File: src/rtl/disk_responder.sv
// Host-side UART sector responder: decodes 2-byte sector requests, writes or reads SECT_BYTES bytes of a byte store.
// Latency: store write 1 cycle after rx_valid; first reply byte TIMEOUT+3 cycles after DECIDE entry.
// Backpressure: reply bytes wait on tx_busy (guarded for 2 cycles after tx_start); rx bytes during a reply are dropped.
//
// Ports: clk/rst_n (sync, active-low); rx_data/rx_valid from the UART receiver;
// tx_data/tx_start/tx_busy to the UART transmitter; st_addr/st_we/st_wdata/st_re/st_rdata
// to the sector store (read data one cycle after st_re); busy/last_sect/op_done/op_is_read/op_err status.
module disk_responder #(
    parameter int SECT_BYTES = 512,
    parameter int TIMEOUT    = 20000,
    parameter int SECT_W     = 16
) (
    input  logic                                 clk,
    input  logic                                 rst_n,
    input  logic [7:0]                           rx_data,
    input  logic                                 rx_valid,
    output logic [7:0]                           tx_data,
    output logic                                 tx_start,
    input  logic                                 tx_busy,
    output logic [SECT_W+$clog2(SECT_BYTES)-1:0] st_addr,
    output logic                                 st_we,
    output logic [7:0]                           st_wdata,
    output logic                                 st_re,
    input  logic [7:0]                           st_rdata,
    output logic                                 busy,
    output logic [SECT_W-1:0]                    last_sect,
    output logic                                 op_done,
    output logic                                 op_is_read,
    output logic                                 op_err
);

    localparam int OFF_W = $clog2(SECT_BYTES);
    localparam int AW    = SECT_W + OFF_W;
    localparam int TW    = $clog2(TIMEOUT + 1);
    localparam logic [OFF_W-1:0] OFF_LAST = OFF_W'(SECT_BYTES - 1);
    localparam logic [TW-1:0]    TMO_LAST = TW'(TIMEOUT - 1);

    typedef enum logic [2:0] {
        IDLE, SEC_HI, DECIDE, WR_DATA, RD_FETCH, RD_WAIT, RD_SEND, RD_DONE
    } state_t;

    state_t             state, state_n;
    logic [TW-1:0]      tmo, tmo_n;
    logic [OFF_W-1:0]   off, off_n;
    logic [15:0]        sect_r, sect_n;
    logic [7:0]         hold, hold_n;
    logic [1:0]         guard, guard_n;
    logic [7:0]         tx_data_n, st_wdata_n;
    logic               tx_start_n, st_we_n, st_re_n, op_done_n, op_err_n, op_is_read_n;
    logic [AW-1:0]      st_addr_n;
    logic [SECT_W-1:0]  last_sect_n;
    logic [SECT_W-1:0]  sect;
    logic               rx_take, tmo_run, tmo_hit, tx_ok;

    assign sect    = sect_r[SECT_W-1:0];
    assign busy    = (state != IDLE);
    // The "counter reaches TIMEOUT" event is the increment landing on TIMEOUT at this edge.
    assign tmo_hit = (tmo == TMO_LAST);
    // Guard keeps us from trusting tx_busy before the transmitter has had time to raise it.
    assign tx_ok   = !tx_busy && (guard == 2'd0);

    always_comb begin
        state_n      = state;
        off_n        = off;
        sect_n       = sect_r;
        hold_n       = hold;
        guard_n      = (guard != 2'd0) ? guard - 2'd1 : 2'd0;
        tx_data_n    = tx_data;
        tx_start_n   = 1'b0;
        st_addr_n    = st_addr;
        st_we_n      = 1'b0;
        st_wdata_n   = st_wdata;
        st_re_n      = 1'b0;
        last_sect_n  = last_sect;
        op_done_n    = 1'b0;
        op_err_n     = 1'b0;
        op_is_read_n = op_is_read;
        rx_take      = 1'b0;
        tmo_run      = 1'b0;

        case (state)
            IDLE: begin
                if (rx_valid) begin
                    sect_n[7:0] = rx_data;
                    rx_take     = 1'b1;
                    state_n     = SEC_HI;
                end
            end
            SEC_HI: begin
                tmo_run = 1'b1;
                if (rx_valid) begin
                    sect_n[15:8] = rx_data;
                    rx_take      = 1'b1;
                    state_n      = DECIDE;
                end else if (tmo_hit) begin
                    op_err_n     = 1'b1;
                    op_is_read_n = 1'b0;
                    state_n      = IDLE;
                end
            end
            DECIDE: begin
                tmo_run = 1'b1;
                if (rx_valid) begin
                    // A byte before the silence window closes makes this a write.
                    rx_take    = 1'b1;
                    st_we_n    = 1'b1;
                    st_addr_n  = {sect, {OFF_W{1'b0}}};
                    st_wdata_n = rx_data;
                    off_n      = OFF_W'(1);
                    state_n    = WR_DATA;
                end else if (tmo_hit) begin
                    off_n     = '0;
                    st_re_n   = 1'b1;
                    st_addr_n = {sect, {OFF_W{1'b0}}};
                    state_n   = RD_FETCH;
                end
            end
            WR_DATA: begin
                tmo_run = 1'b1;
                if (rx_valid) begin
                    rx_take    = 1'b1;
                    st_we_n    = 1'b1;
                    st_addr_n  = {sect, off};
                    st_wdata_n = rx_data;
                    off_n      = off + OFF_W'(1);
                    if (off == OFF_LAST) begin
                        last_sect_n  = sect;
                        op_done_n    = 1'b1;
                        op_is_read_n = 1'b0;
                        state_n      = IDLE;
                    end
                end else if (tmo_hit) begin
                    op_err_n     = 1'b1;
                    op_is_read_n = 1'b0;
                    state_n      = IDLE;
                end
            end
            // st_re was raised on the edge entering this state.
            RD_FETCH: state_n = RD_WAIT;
            RD_WAIT: begin
                hold_n  = st_rdata;
                state_n = RD_SEND;
            end
            RD_SEND: begin
                if (tx_ok) begin
                    tx_data_n  = hold;
                    tx_start_n = 1'b1;
                    guard_n    = 2'd2;
                    off_n      = off + OFF_W'(1);
                    if (off == OFF_LAST) begin
                        state_n = RD_DONE;
                    end else begin
                        st_re_n   = 1'b1;
                        st_addr_n = {sect, off + OFF_W'(1)};
                        state_n   = RD_FETCH;
                    end
                end
            end
            RD_DONE: begin
                if (tx_ok) begin
                    op_done_n    = 1'b1;
                    op_is_read_n = 1'b1;
                    last_sect_n  = sect;
                    state_n      = IDLE;
                end
            end
            default: state_n = IDLE;
        endcase

        if (rx_take || (state_n != state)) begin
            tmo_n = '0;
        end else if (tmo_run) begin
            tmo_n = tmo + TW'(1);
        end else begin
            tmo_n = tmo;
        end
    end

    always_ff @(posedge clk) begin
        if (!rst_n) begin
            state      <= IDLE;
            tmo        <= '0;
            off        <= '0;
            sect_r     <= '0;
            hold       <= '0;
            guard      <= '0;
            tx_data    <= '0;
            tx_start   <= 1'b0;
            st_addr    <= '0;
            st_we      <= 1'b0;
            st_wdata   <= '0;
            st_re      <= 1'b0;
            last_sect  <= '0;
            op_done    <= 1'b0;
            op_err     <= 1'b0;
            op_is_read <= 1'b0;
        end else begin
            state      <= state_n;
            tmo        <= tmo_n;
            off        <= off_n;
            sect_r     <= sect_n;
            hold       <= hold_n;
            guard      <= guard_n;
            tx_data    <= tx_data_n;
            tx_start   <= tx_start_n;
            st_addr    <= st_addr_n;
            st_we      <= st_we_n;
            st_wdata   <= st_wdata_n;
            st_re      <= st_re_n;
            last_sect  <= last_sect_n;
            op_done    <= op_done_n;
            op_err     <= op_err_n;
            op_is_read <= op_is_read_n;
        end
    end

endmodule

File: config.mk
export PLATFORM = ihp-sg13g2
export DESIGN_NAME = disk_responder
export DESIGN_NICKNAME = d
export VERILOG_FILES = /design/src/rtl/disk_responder.sv
export SDC_FILE = /design/constraint.sdc
export NUM_CORES = 1
export LEC_CHECK = 0
export BUFFER_PORTS_ARGS = -buffer_cell sg13g2_buf_2
export CORE_MARGIN = 20
export CORE_UTILIZATION = 55
export CTS_CLUSTER_SIZE = 8
export DETAILED_ROUTE_END_ITERATION = 10
export PLACE_DENSITY = 0.79
export REMOVE_ABC_BUFFERS = 1
export SETUP_SLACK_MARGIN = 0.15
export SYNTH_ARGS = -nofsm -noshare
export SYNTH_HDL_FRONTEND = slang
export SYNTH_SLANG_ARGS = --single-unit
File: constraint.sdc
create_clock -name clk -period 2.1 [get_ports clk]
set_clock_uncertainty 0.2 [all_clocks]
set_input_delay 0.315 -clock clk [delete_from_list [all_inputs] [get_ports clk]]
set_output_delay 0.315 -clock clk [all_outputs]
set_load 0.05 [all_outputs]
After elaboration in Yosys (flattened, before gate mapping):

Cells that the tools add are included.

* bits in registers: 116
* input bits: 20
* output and inout port bits: 64
* word-level logic and storage cells: 112

* add/sub/neg operators: 3
* equal/unequal tests: 18
* multiplexer cells: 47
* bitwise gates (word level): 1
* reductions and logical operators: 26

Operator list (number)
* 2-to-1 mux 25 bit: 5
* case mux 25 bit (3 select lines): 1
* 2-to-1 mux 16 bit: 3
* 2-to-1 mux 9 bit: 4
* case mux 16 bit (2 select lines): 1
* 2-to-1 mux 3 bit: 9
* case mux 9 bit (3 select lines): 1
* case mux 3 bit (8 select lines): 1
* adder 15 x 1 -> 15 bit, second input constant: 1
* == test 15 bit, second input constant: 1
* 2-to-1 mux 1 bit: 15
* AND reduction 2 bit: 7
* == test 3 bit, second input constant: 4
* inequality test 2 bit, second input constant: 6
* AND reduction 4 bit: 3
* adder 9 x 1 -> 9 bit, second input constant: 1
* == test 9 bit, second input constant: 1
* nonzero test 3 bit: 3
* 2-to-1 mux 2 bit: 4
* == test 3 x 2 -> 1 bit, second input constant: 2
* inequality test 3 bit, second input constant: 2
* OR reduction 2 bit: 3
* AND reduction 5 bit: 1
* case mux 1 bit (2 select lines): 2
* 13 further kinds: 14

Depth between registers and ports, before layout:

Gate-level depths: netlist of run 1.

* word-level depth: 7
* gate-level depth with buffers: 11
* depth with buffers taken out: 6

Worst setup path after synthesis of run 1:

OpenSTA, ideal clock, no wires.

* path kind: flip-flop to flip-flop
* start: register off[2]
* end: register tmo[5]
* library setup time: 0.121 ns
* arrival time: 1.341 ns
* required time: 1.779 ns
* path slack: 0.438 ns
* cell stages (with the launch flop): 12
* period minus slack after synthesis: 1.662 ns
* cell sequence: dfrbpq_1 > buf_8 > and4_1 > buf_8 > nand3_1 > buf_4 > a221oi_1 > a21o_1 > nand4_1 > buf_4 > buf_16 > nor2_2

* longest elaborated chain between the ends: 7

Ends and longest elaborated chain
* start, declared: line 44 `logic [OFF_W-1:0] off, off_n;`
* start signal, assigned: line 200 `off <= off_n;`
* == test 9 bit *: line 126, 150
* 2-to-1 mux 2 bit or 2-to-1 mux 3 bit (tied branches): line 150, 126
* 2-to-1 mux 3 bit (on tied branches): line 145, 120
* case mux 3 bit (8 select lines) *: line 81 `case (state)`
* inequality test 3 bit *: line 170 `if (rx_take || (state_n != state)) begin`
* logical OR 1 bit *: line 170
* OR reduction 2 bit (no source line) *
* end signal, assigned: line 199 `tmo <= tmo_n;`
* end, declared: line 43 `logic [TW-1:0] tmo, tmo_n;`

Every way passes the cells marked *; elsewhere a longest branch is shown, timed or not.
A chain may end at the register's enable or synchronous reset.

Worst setup path after layout of run 1:

* start: register off[2]
* end: register tmo[13]

Same word-level chain as after synthesis.

==> results of run 1 <==
==> cells in the mapped netlist <==
cell type / number / area [um2]
mux2_1: 33 / 599
tiehi: 1 / 7.26
nor2_2: 11 / 120
or2_1: 3 / 27.2
nor3_1: 14 / 127
and3_1: 7 / 88.9
and2_1: 54 / 490
buf_8: 8 / 189
a21o_1: 5 / 63.5
and4_2: 1 / 16.3
a221oi_1: 5 / 72.6
dfrbpq_1: 116 / 5680
or3_2: 1 / 14.5
inv_1: 17 / 92.5
inv_2: 1 / 7.26
xnor2_1: 6 / 87.1
a22oi_1: 6 / 65.1
buf_1: 26 / 189
a21oi_2: 1 / 14.5
buf_4: 6 / 87.1
o21ai_1: 55 / 499
xor2_1: 9 / 131
nand3b_1: 1 / 12.7
nor2_1: 36 / 261
nor4_1: 1 / 10.9
nor2b_1: 2 / 18.1
a21oi_1: 75 / 680
buf_2: 7 / 63.5
nand2_2: 1 / 10.9
and4_1: 2 / 29.0
nand2b_1: 14 / 127
nand2_1: 74 / 537
nand3_1: 16 / 145
buf_16: 1 / 45.4
nand4_1: 9 / 98.0
==> final cells by class <==
type,instances,area (um2),area share
inverter,18,99.8,0.00708
timing repair buffer,166,1550,0.110
tie,116,842,0.0598
multi-input combinational,442,4350,0.309
clock inverter,12,65.3,0.00464
sequential,116,5680,0.403
clock buffer,49,1500,0.107
==> power breakdown <==
part | switching (mW) | internal, mW
Sequential | 0.0191 | 3.04
Clock | 0.898 | 2.27
Combinational | 0.171 | 0.114
Total | 1.09 | 5.42
==> registers in the layout, indices dropped and copies added (netlist names), 2 cells and up <==
signal     flops
st_wdata       8
tmo           15
st_addr       25
off            9
guard          2
last_sect     16
sect          16
tx_data        8
hold           8
state          3
==> how the worst max path moves through the flow <==
| stage | end | depth (start not counted) | start | slack, ns |
|---|---|---|---|---|
| 4_1_cts | st_addr[2] | 7 | tmo[0] | 0.24 |
| 2_1_floorplan | tmo[0] | 6 | state[2] | -0.51 |
| 3_3_place_gp | tmo[1] | 7 | off[2] | 0.33 |
| 5_1_grt | tmo[2] | 8 | off[2] | 0.20 |
| 6_report | tmo[13] | 8 | off[2] | 0.33 |
| 3_5_place_dp | st_addr[2] | 7 | tmo[0] | 0.25 |
==> per-layer routing <==
metal,part of all wire,up-vias,global-route usage
Metal1,-,2675,-
Metal2,0.54,2394,0.250
Metal3,0.41,196,0.138
Metal4,0.050,5,0.00256
Metal5,0.0023,-,0
==> worst reg2reg max path, stage by stage (launching register included) <==
cell and delay (ns):
dfrbpq_1 0.24, and4_1 0.27, nand3_1 0.13, a221oi_1 0.24
a21o_1 0.16, nand4_1 0.09, buf_2 0.11, buf_1 0.13
nor2_2 0.07
==> layout by cell type (no fill, tap or decap), types with 11 or more instances in the layout <==
master         netlist  routed
dfrbpq_1           116     116
tiehi                1     116
buf_2                7      90
a21oi_1             75      75
nand2_1             74      74
buf_1               26      58
o21ai_1             55      55
and2_1              54      54
nor2_1              36      36
buf_8                8      35
mux2_1              33      33
inv_1               17      29
nand3_1             16      16
buf_16               1      16
dlygate4sd3_1        0      16
nor3_1              14      14
nand2b_1            14      14
nor2_2              11      11
==> cell families (layout without fill, tap and decap cells) <==
kind of cell	Yosys count	in the layout	synth area share
compound gates	147	147	0.130
xor+xnor	15	15	0.0203
buf+inv	66	245	0.0629
flops	116	116	0.531
mux	33	33	0.0559
other cells	1	116	0.000678
simple gates	247	247	0.199
==> stage by stage <==
stage                     hold slack, ns  setup slack [ns]  TNS, ns
after global routing              0.0422             0.202        0
final                             0.0410             0.326        0
after CTS                         0.0285             0.241        0
after global placement            0.0791             0.329        0
after floorplan                   0.0607            -0.507    -7.44
after detailed placement          0.0834             0.254        0
==> what timing repair did <==
item                                   in CTS  in global routing
hold buffers                               16                  0
gates resized for setup                     0                  1
setup buffers                               0                  9
setup endpoints to repair                   0                 21
endpoints found under the hold margin      24                  0
==> reports/metrics.yaml, run 1 <==
status: "finished, violations left"
violations: "max-fanout violations"
grt_usage: 0.0944
synthToLayoutAreaGrowth_pct: 31.5
end_kind: "register"
wl_metal2_mm: 12.0
r2r_cells: 8
crit_fanout: 7
critPathRequiredTime_ns: 2.13
dr_wl_metal3_mm: 9.12
worst-path-buf-inv: 2
n_antenna_cell: 0
critPathMaxStageDelay_ns: 0.27
crit_type: "reg -> reg"
whs_endpoint: "op_is_read"
avgSynthCellArea_um2: 17.1
wl_per_cell_um: 24.2
powerDensity_nw_per_um2: 462
cts_buffers: 49
fmax_mhz: 564
reg2reg_to: "tmo[13]"
initial_core_util: 0.565
crit_arrival_ns: 1.81
setup.worst_path.start_class: "register"
drtPass1Iterations: 5
routed_wl_mm: 22.3
ys_seq_area_frac: 0.531
grt_pass1_wl_mm: 34.8
num-nets-final: 929
synthesis.area_um2: 10700
synth_cells: 625
crit_family: "simple AND/OR/NAND/NOR gates"
antenna_found_initial: 0
io_buffers: 83
n_fill_cell: 797
grt_max_degree: 17
leakagePower_nw: 411
r2r_slack_ns: 0.33
ir_worst_vdd_uv: 5070
dp_hpwl_mm: 16.0
rsz0062_at_grt: "no"
io_pins: 84
clk_latency_ns: 0.36
clk_path_buf_depth: 3
coreArea_um2: 18900
avgViaCountPerCell: 5.73
fin_area_um2: 14100
min-delay-path-class: "in -> reg"
die-area_um2: 32200
die_h_um: 180
grt_pass1_vias: 5369
yosysWarnings: 1
wl_metal4_mm: 1.10
period_share: 0.845
cap_violations: 0
synth-seq-cells: 116
drv_slew: 0
die_width_um: 180
rows: 36
period_minus_slack_ns: 1.77
path_clk_slew_ns: 0.03
place_congestion: 0.493
cts_root_buf: "buf_8"
drv_fanout: 1
finalNonFillerCells: 919
slowest_stage: "and4_1"
hold_path_depth: 4
h-tree-depth: 5
finalHoldViolCount: 0
tap_cells: 0
max-slew-margin-rel: 0.847
placedCellCount: 833
worstHoldStart: "tx_busy"
grt_overflow_total: 0
final_core_util: 0.744
cts_tree: "done"
worst_slew_pin_slew_ns: 0.384
via_count: 5270
r2r_start: "off[2]"
drive_above_1_share: 0.171
total_power_mw: 6.51
crit_chain: "and4_1 > nand3_1 > a221oi_1 > a21o_1 > nand4_1 > buf_2 > buf_1 > nor2_2"
drc_errors: 0
cts_num_sinks: 116
synth_cell_types: 35
setup_viol: 0
ant_nets: 0
drt_iter0_drc: 340
placed_area_um2: 12200
Note: power is estimated with default switching activity, not from simulation.
==> run 2: changes to the inputs <==
==> constraint.sdc (replaced) <==
create_clock -name clk -period 1.8 [get_ports clk]
set_clock_uncertainty 0.2 [all_clocks]
set_input_delay 0.27 -clock clk [delete_from_list [all_inputs] [get_ports clk]]
set_output_delay 0.27 -clock clk [all_outputs]
set_load 0.05 [all_outputs]
==> run 2 against run 1 <==
  * Count of clock-buffer cells in the layout unchanged
  * Highest routed layer unchanged
  * The run still ends with max-fanout violations unresolved
  * Wire length up 7.3%
  * Sequential share of layout area is 1.2 points lower
  * Global-route usage rose by 0.39 points
  * Core utilization up 2.4 points
  * First-iteration DRC count increased by 38%
  * Die area unchanged
  * Critical endpoint is now st_addr[24]
  * Non-clock buffer count grew 26
  * Fmax is 6.0% higher
==> reports/metrics.yaml, run 2 (synthesis gave the netlist of run 1 again) <==
status: "finished, violations left"
violations: "max-fanout violations"
powerDensity_nw_per_um2: 526  # +14%
critPathMaxStageDelay_ns: 0.20  # -0.07 ns
drtPass1Iterations: 4  # -1
top_register: "st_addr"
die_width_um: 180  # unchanged
grt_max_degree: 17  # unchanged
min-delay-path-class: "in -> reg"
antenna_found_initial: 0  # unchanged
final_common_cell: "tiehi"
tap_cells: 0  # unchanged
crit_family: "compound AO/OA/AOI/OAI gates"
die-area_um2: 32200  # unchanged
rsz0062_at_grt: "yes"
io_pins: 84  # unchanged
via_count: 5604  # +6.3%
dr_wl_metal3_mm: 9.66  # +6.0%
grt_pass1_wl_mm: 36.0  # +3.4%
period_share: 0.929  # +0.0848
drv_slew: 0  # unchanged
place_congestion: 0.491  # -0.30%
power_frac_comb: 0.050  # +0.006
dp_hpwl_mm: 16.1  # +0.64%
placed_area_um2: 12400  # +1.5%
initial_core_util: 0.565  # unchanged
coreArea_um2: 18900  # unchanged
end_kind: "register"
top_layer_used: "Metal5"
finalHoldViolCount: 0  # unchanged
worst-path-buf-inv: 2  # unchanged
slowest_stage: "dfrbpq_1"
cts_root_buf: "buf_8"
cts_num_sinks: 116  # unchanged
setup.worst_path.start_class: "register"
worst_slew_pin_slew_ns: 0.362  # -0.0220 ns
total_power_mw: 7.65  # +18%
clkPwrFrac: 0.484  # -0.003
period_minus_slack_ns: 1.67  # -0.101 ns
cts_tree: "done"
largest_reg_flops: 25  # unchanged
placedCellCount: 849  # +1.9%
rows: 36  # unchanged
io_buffers: 83  # unchanged
crit_type: "reg -> reg"
wl_metal2_mm: 12.6  # +4.9%
cts_buffers: 49  # unchanged
clk_path_buf_depth: 3  # unchanged
ir_worst_vdd_uv: 14100  # +180%
fmax_mhz: 598  # +6.0%
n_fill_cell: 743  # -6.8%
grt_overflow_total: 0  # unchanged
max-slew-margin-rel: 0.856  # +0.00879
wl_per_cell_um: 25.3  # +4.3%
power.switching_mw: 1.29  # +19%
avgViaCountPerCell: 5.93  # +3.4%
cap_violations: 0  # unchanged
crit_fanout: 8  # +1
critPathRequiredTime_ns: 1.85  # -0.28 ns
swShare: 0.169  # +0.00207
finalNonFillerCells: 945  # +2.8%
drive_above_1_share: 0.205  # +0.0345
clk_latency_ns: 0.37  # about the same
cpMostUsedCell: "o21ai_1"
drt_iter0_drc: 469  # +38%
die_h_um: 180  # unchanged
crit_arrival_ns: 1.72  # -0.09 ns
p_seq_frac: 0.466  # -0.004
setup_viol: 0  # unchanged
leakagePower_nw: 397  # -3.5%
fin_area_um2: 14500  # +3.2%
num-nets-final: 955  # +2.8%
path_clk_slew_ns: 0.02  # about the same
synthToLayoutAreaGrowth_pct: 35.8
h-tree-depth: 5  # unchanged
crit_chain: "and3_1 > nand3_1 > o21ai_1 > o21ai_1 > a21oi_2 > buf_2 > buf_16 > mux2_1"
p_int_mw: 6.36  # +17%
drv_fanout: 1  # unchanged
grt_usage: 0.0983  # +0.00389
final_cell_mix: "tiehi, dfrbpq_1, buf_2"
grt_pass1_vias: 5386  # +0.32%
wl_metal4_mm: 1.60  # +45%
n_antenna_cell: 0  # unchanged
drc_errors: 0  # unchanged
ant_nets: 0  # unchanged
routed_wl_mm: 23.9  # +7.3%
-- run 2: cell types whose count changed in the layout (fill, tap and decap cells not counted), moves of 5 or more --
cell and change:
buf_1 +8, nor2_1 -7, nor2_2 +7, buf_2 +5, dfrbpq_2 +6, buf_8 +7, dfrbpq_1 -6
-- run 2: per-stage QoR --
| step | utilization | setup slack (ns) | hold WS, ns | setup TNS (ns) |
|---|---|---|---|---|
| after floorplan | - | -0.807 | 0.0607 | -14.37 |
| after global placement | 0.653 | 0.0625 | 0.0728 | 0 |
| after detailed placement | 0.653 | -0.0108 | 0.0785 | -0.0108 |
| after CTS | 0.757 | 0.147 | 0.0176 | 0 |
| after global routing | 0.767 | 0.0605 | 0.0283 | 0 |
| final | 0.767 | 0.127 | 0.0485 | 0 |
-- run 2: final timing paths --
kind / start / to / slack (ns) / cells after the start
min reg2reg: guard[0] / guard[0] / 0.09 / 1
min: rst_n / sect[6] / 0.05 / 3
max reg2reg: tmo[10] / st_addr[24] / 0.13 / 8
max: tmo[10] / st_addr[24] / 0.13 / 8
-- run 2: tightest hold or removal path, cell delays in order --
cell and delay, ns:
buf_2 0.12, buf_8 0.11, and2_1 0.07
-- run 2: layer usage --
metal,track usage,up-vias
Metal1,-,2735
Metal2,0.264,2580
Metal3,0.141,280
Metal4,0.00242,9
Metal5,0,-
-- run 2: cell type report --
type	instances	area, um2	share of cell area
tie cells	116	842	0.0579
clock buffers	49	1500	0.103
inverters	18	102	0.00699
repair buffers	192	1930	0.133
clock inverters	12	65.3	0.00449
flip-flops and latches	116	5690	0.392
multi-input cells	442	4400	0.302
-- run 2: power groups by stage --
| stage | Sequential, mW | Clock (mW) | Combinational, mW |
|---|---|---|---|
| 2_1_floorplan | 3.60 | 0 | 0.168 |
| 3_3_place_gp | 3.59 | 0 | 0.304 |
| 3_5_place_dp | 3.59 | 0 | 0.309 |
| 4_1_cts | 3.56 | 3.72 | 0.347 |
| 5_1_grt | 3.56 | 3.88 | 0.407 |
| 6_report | 3.56 | 3.71 | 0.380 |
-- run 2: timing repair --
action                                  CTS  global route
pin swaps                                 7            23
hold endpoints to repair                 29             0
endpoints found under the setup margin   49            61
gates resized for setup                   7            35
hold buffers                             17             0
setup buffers                            10             8
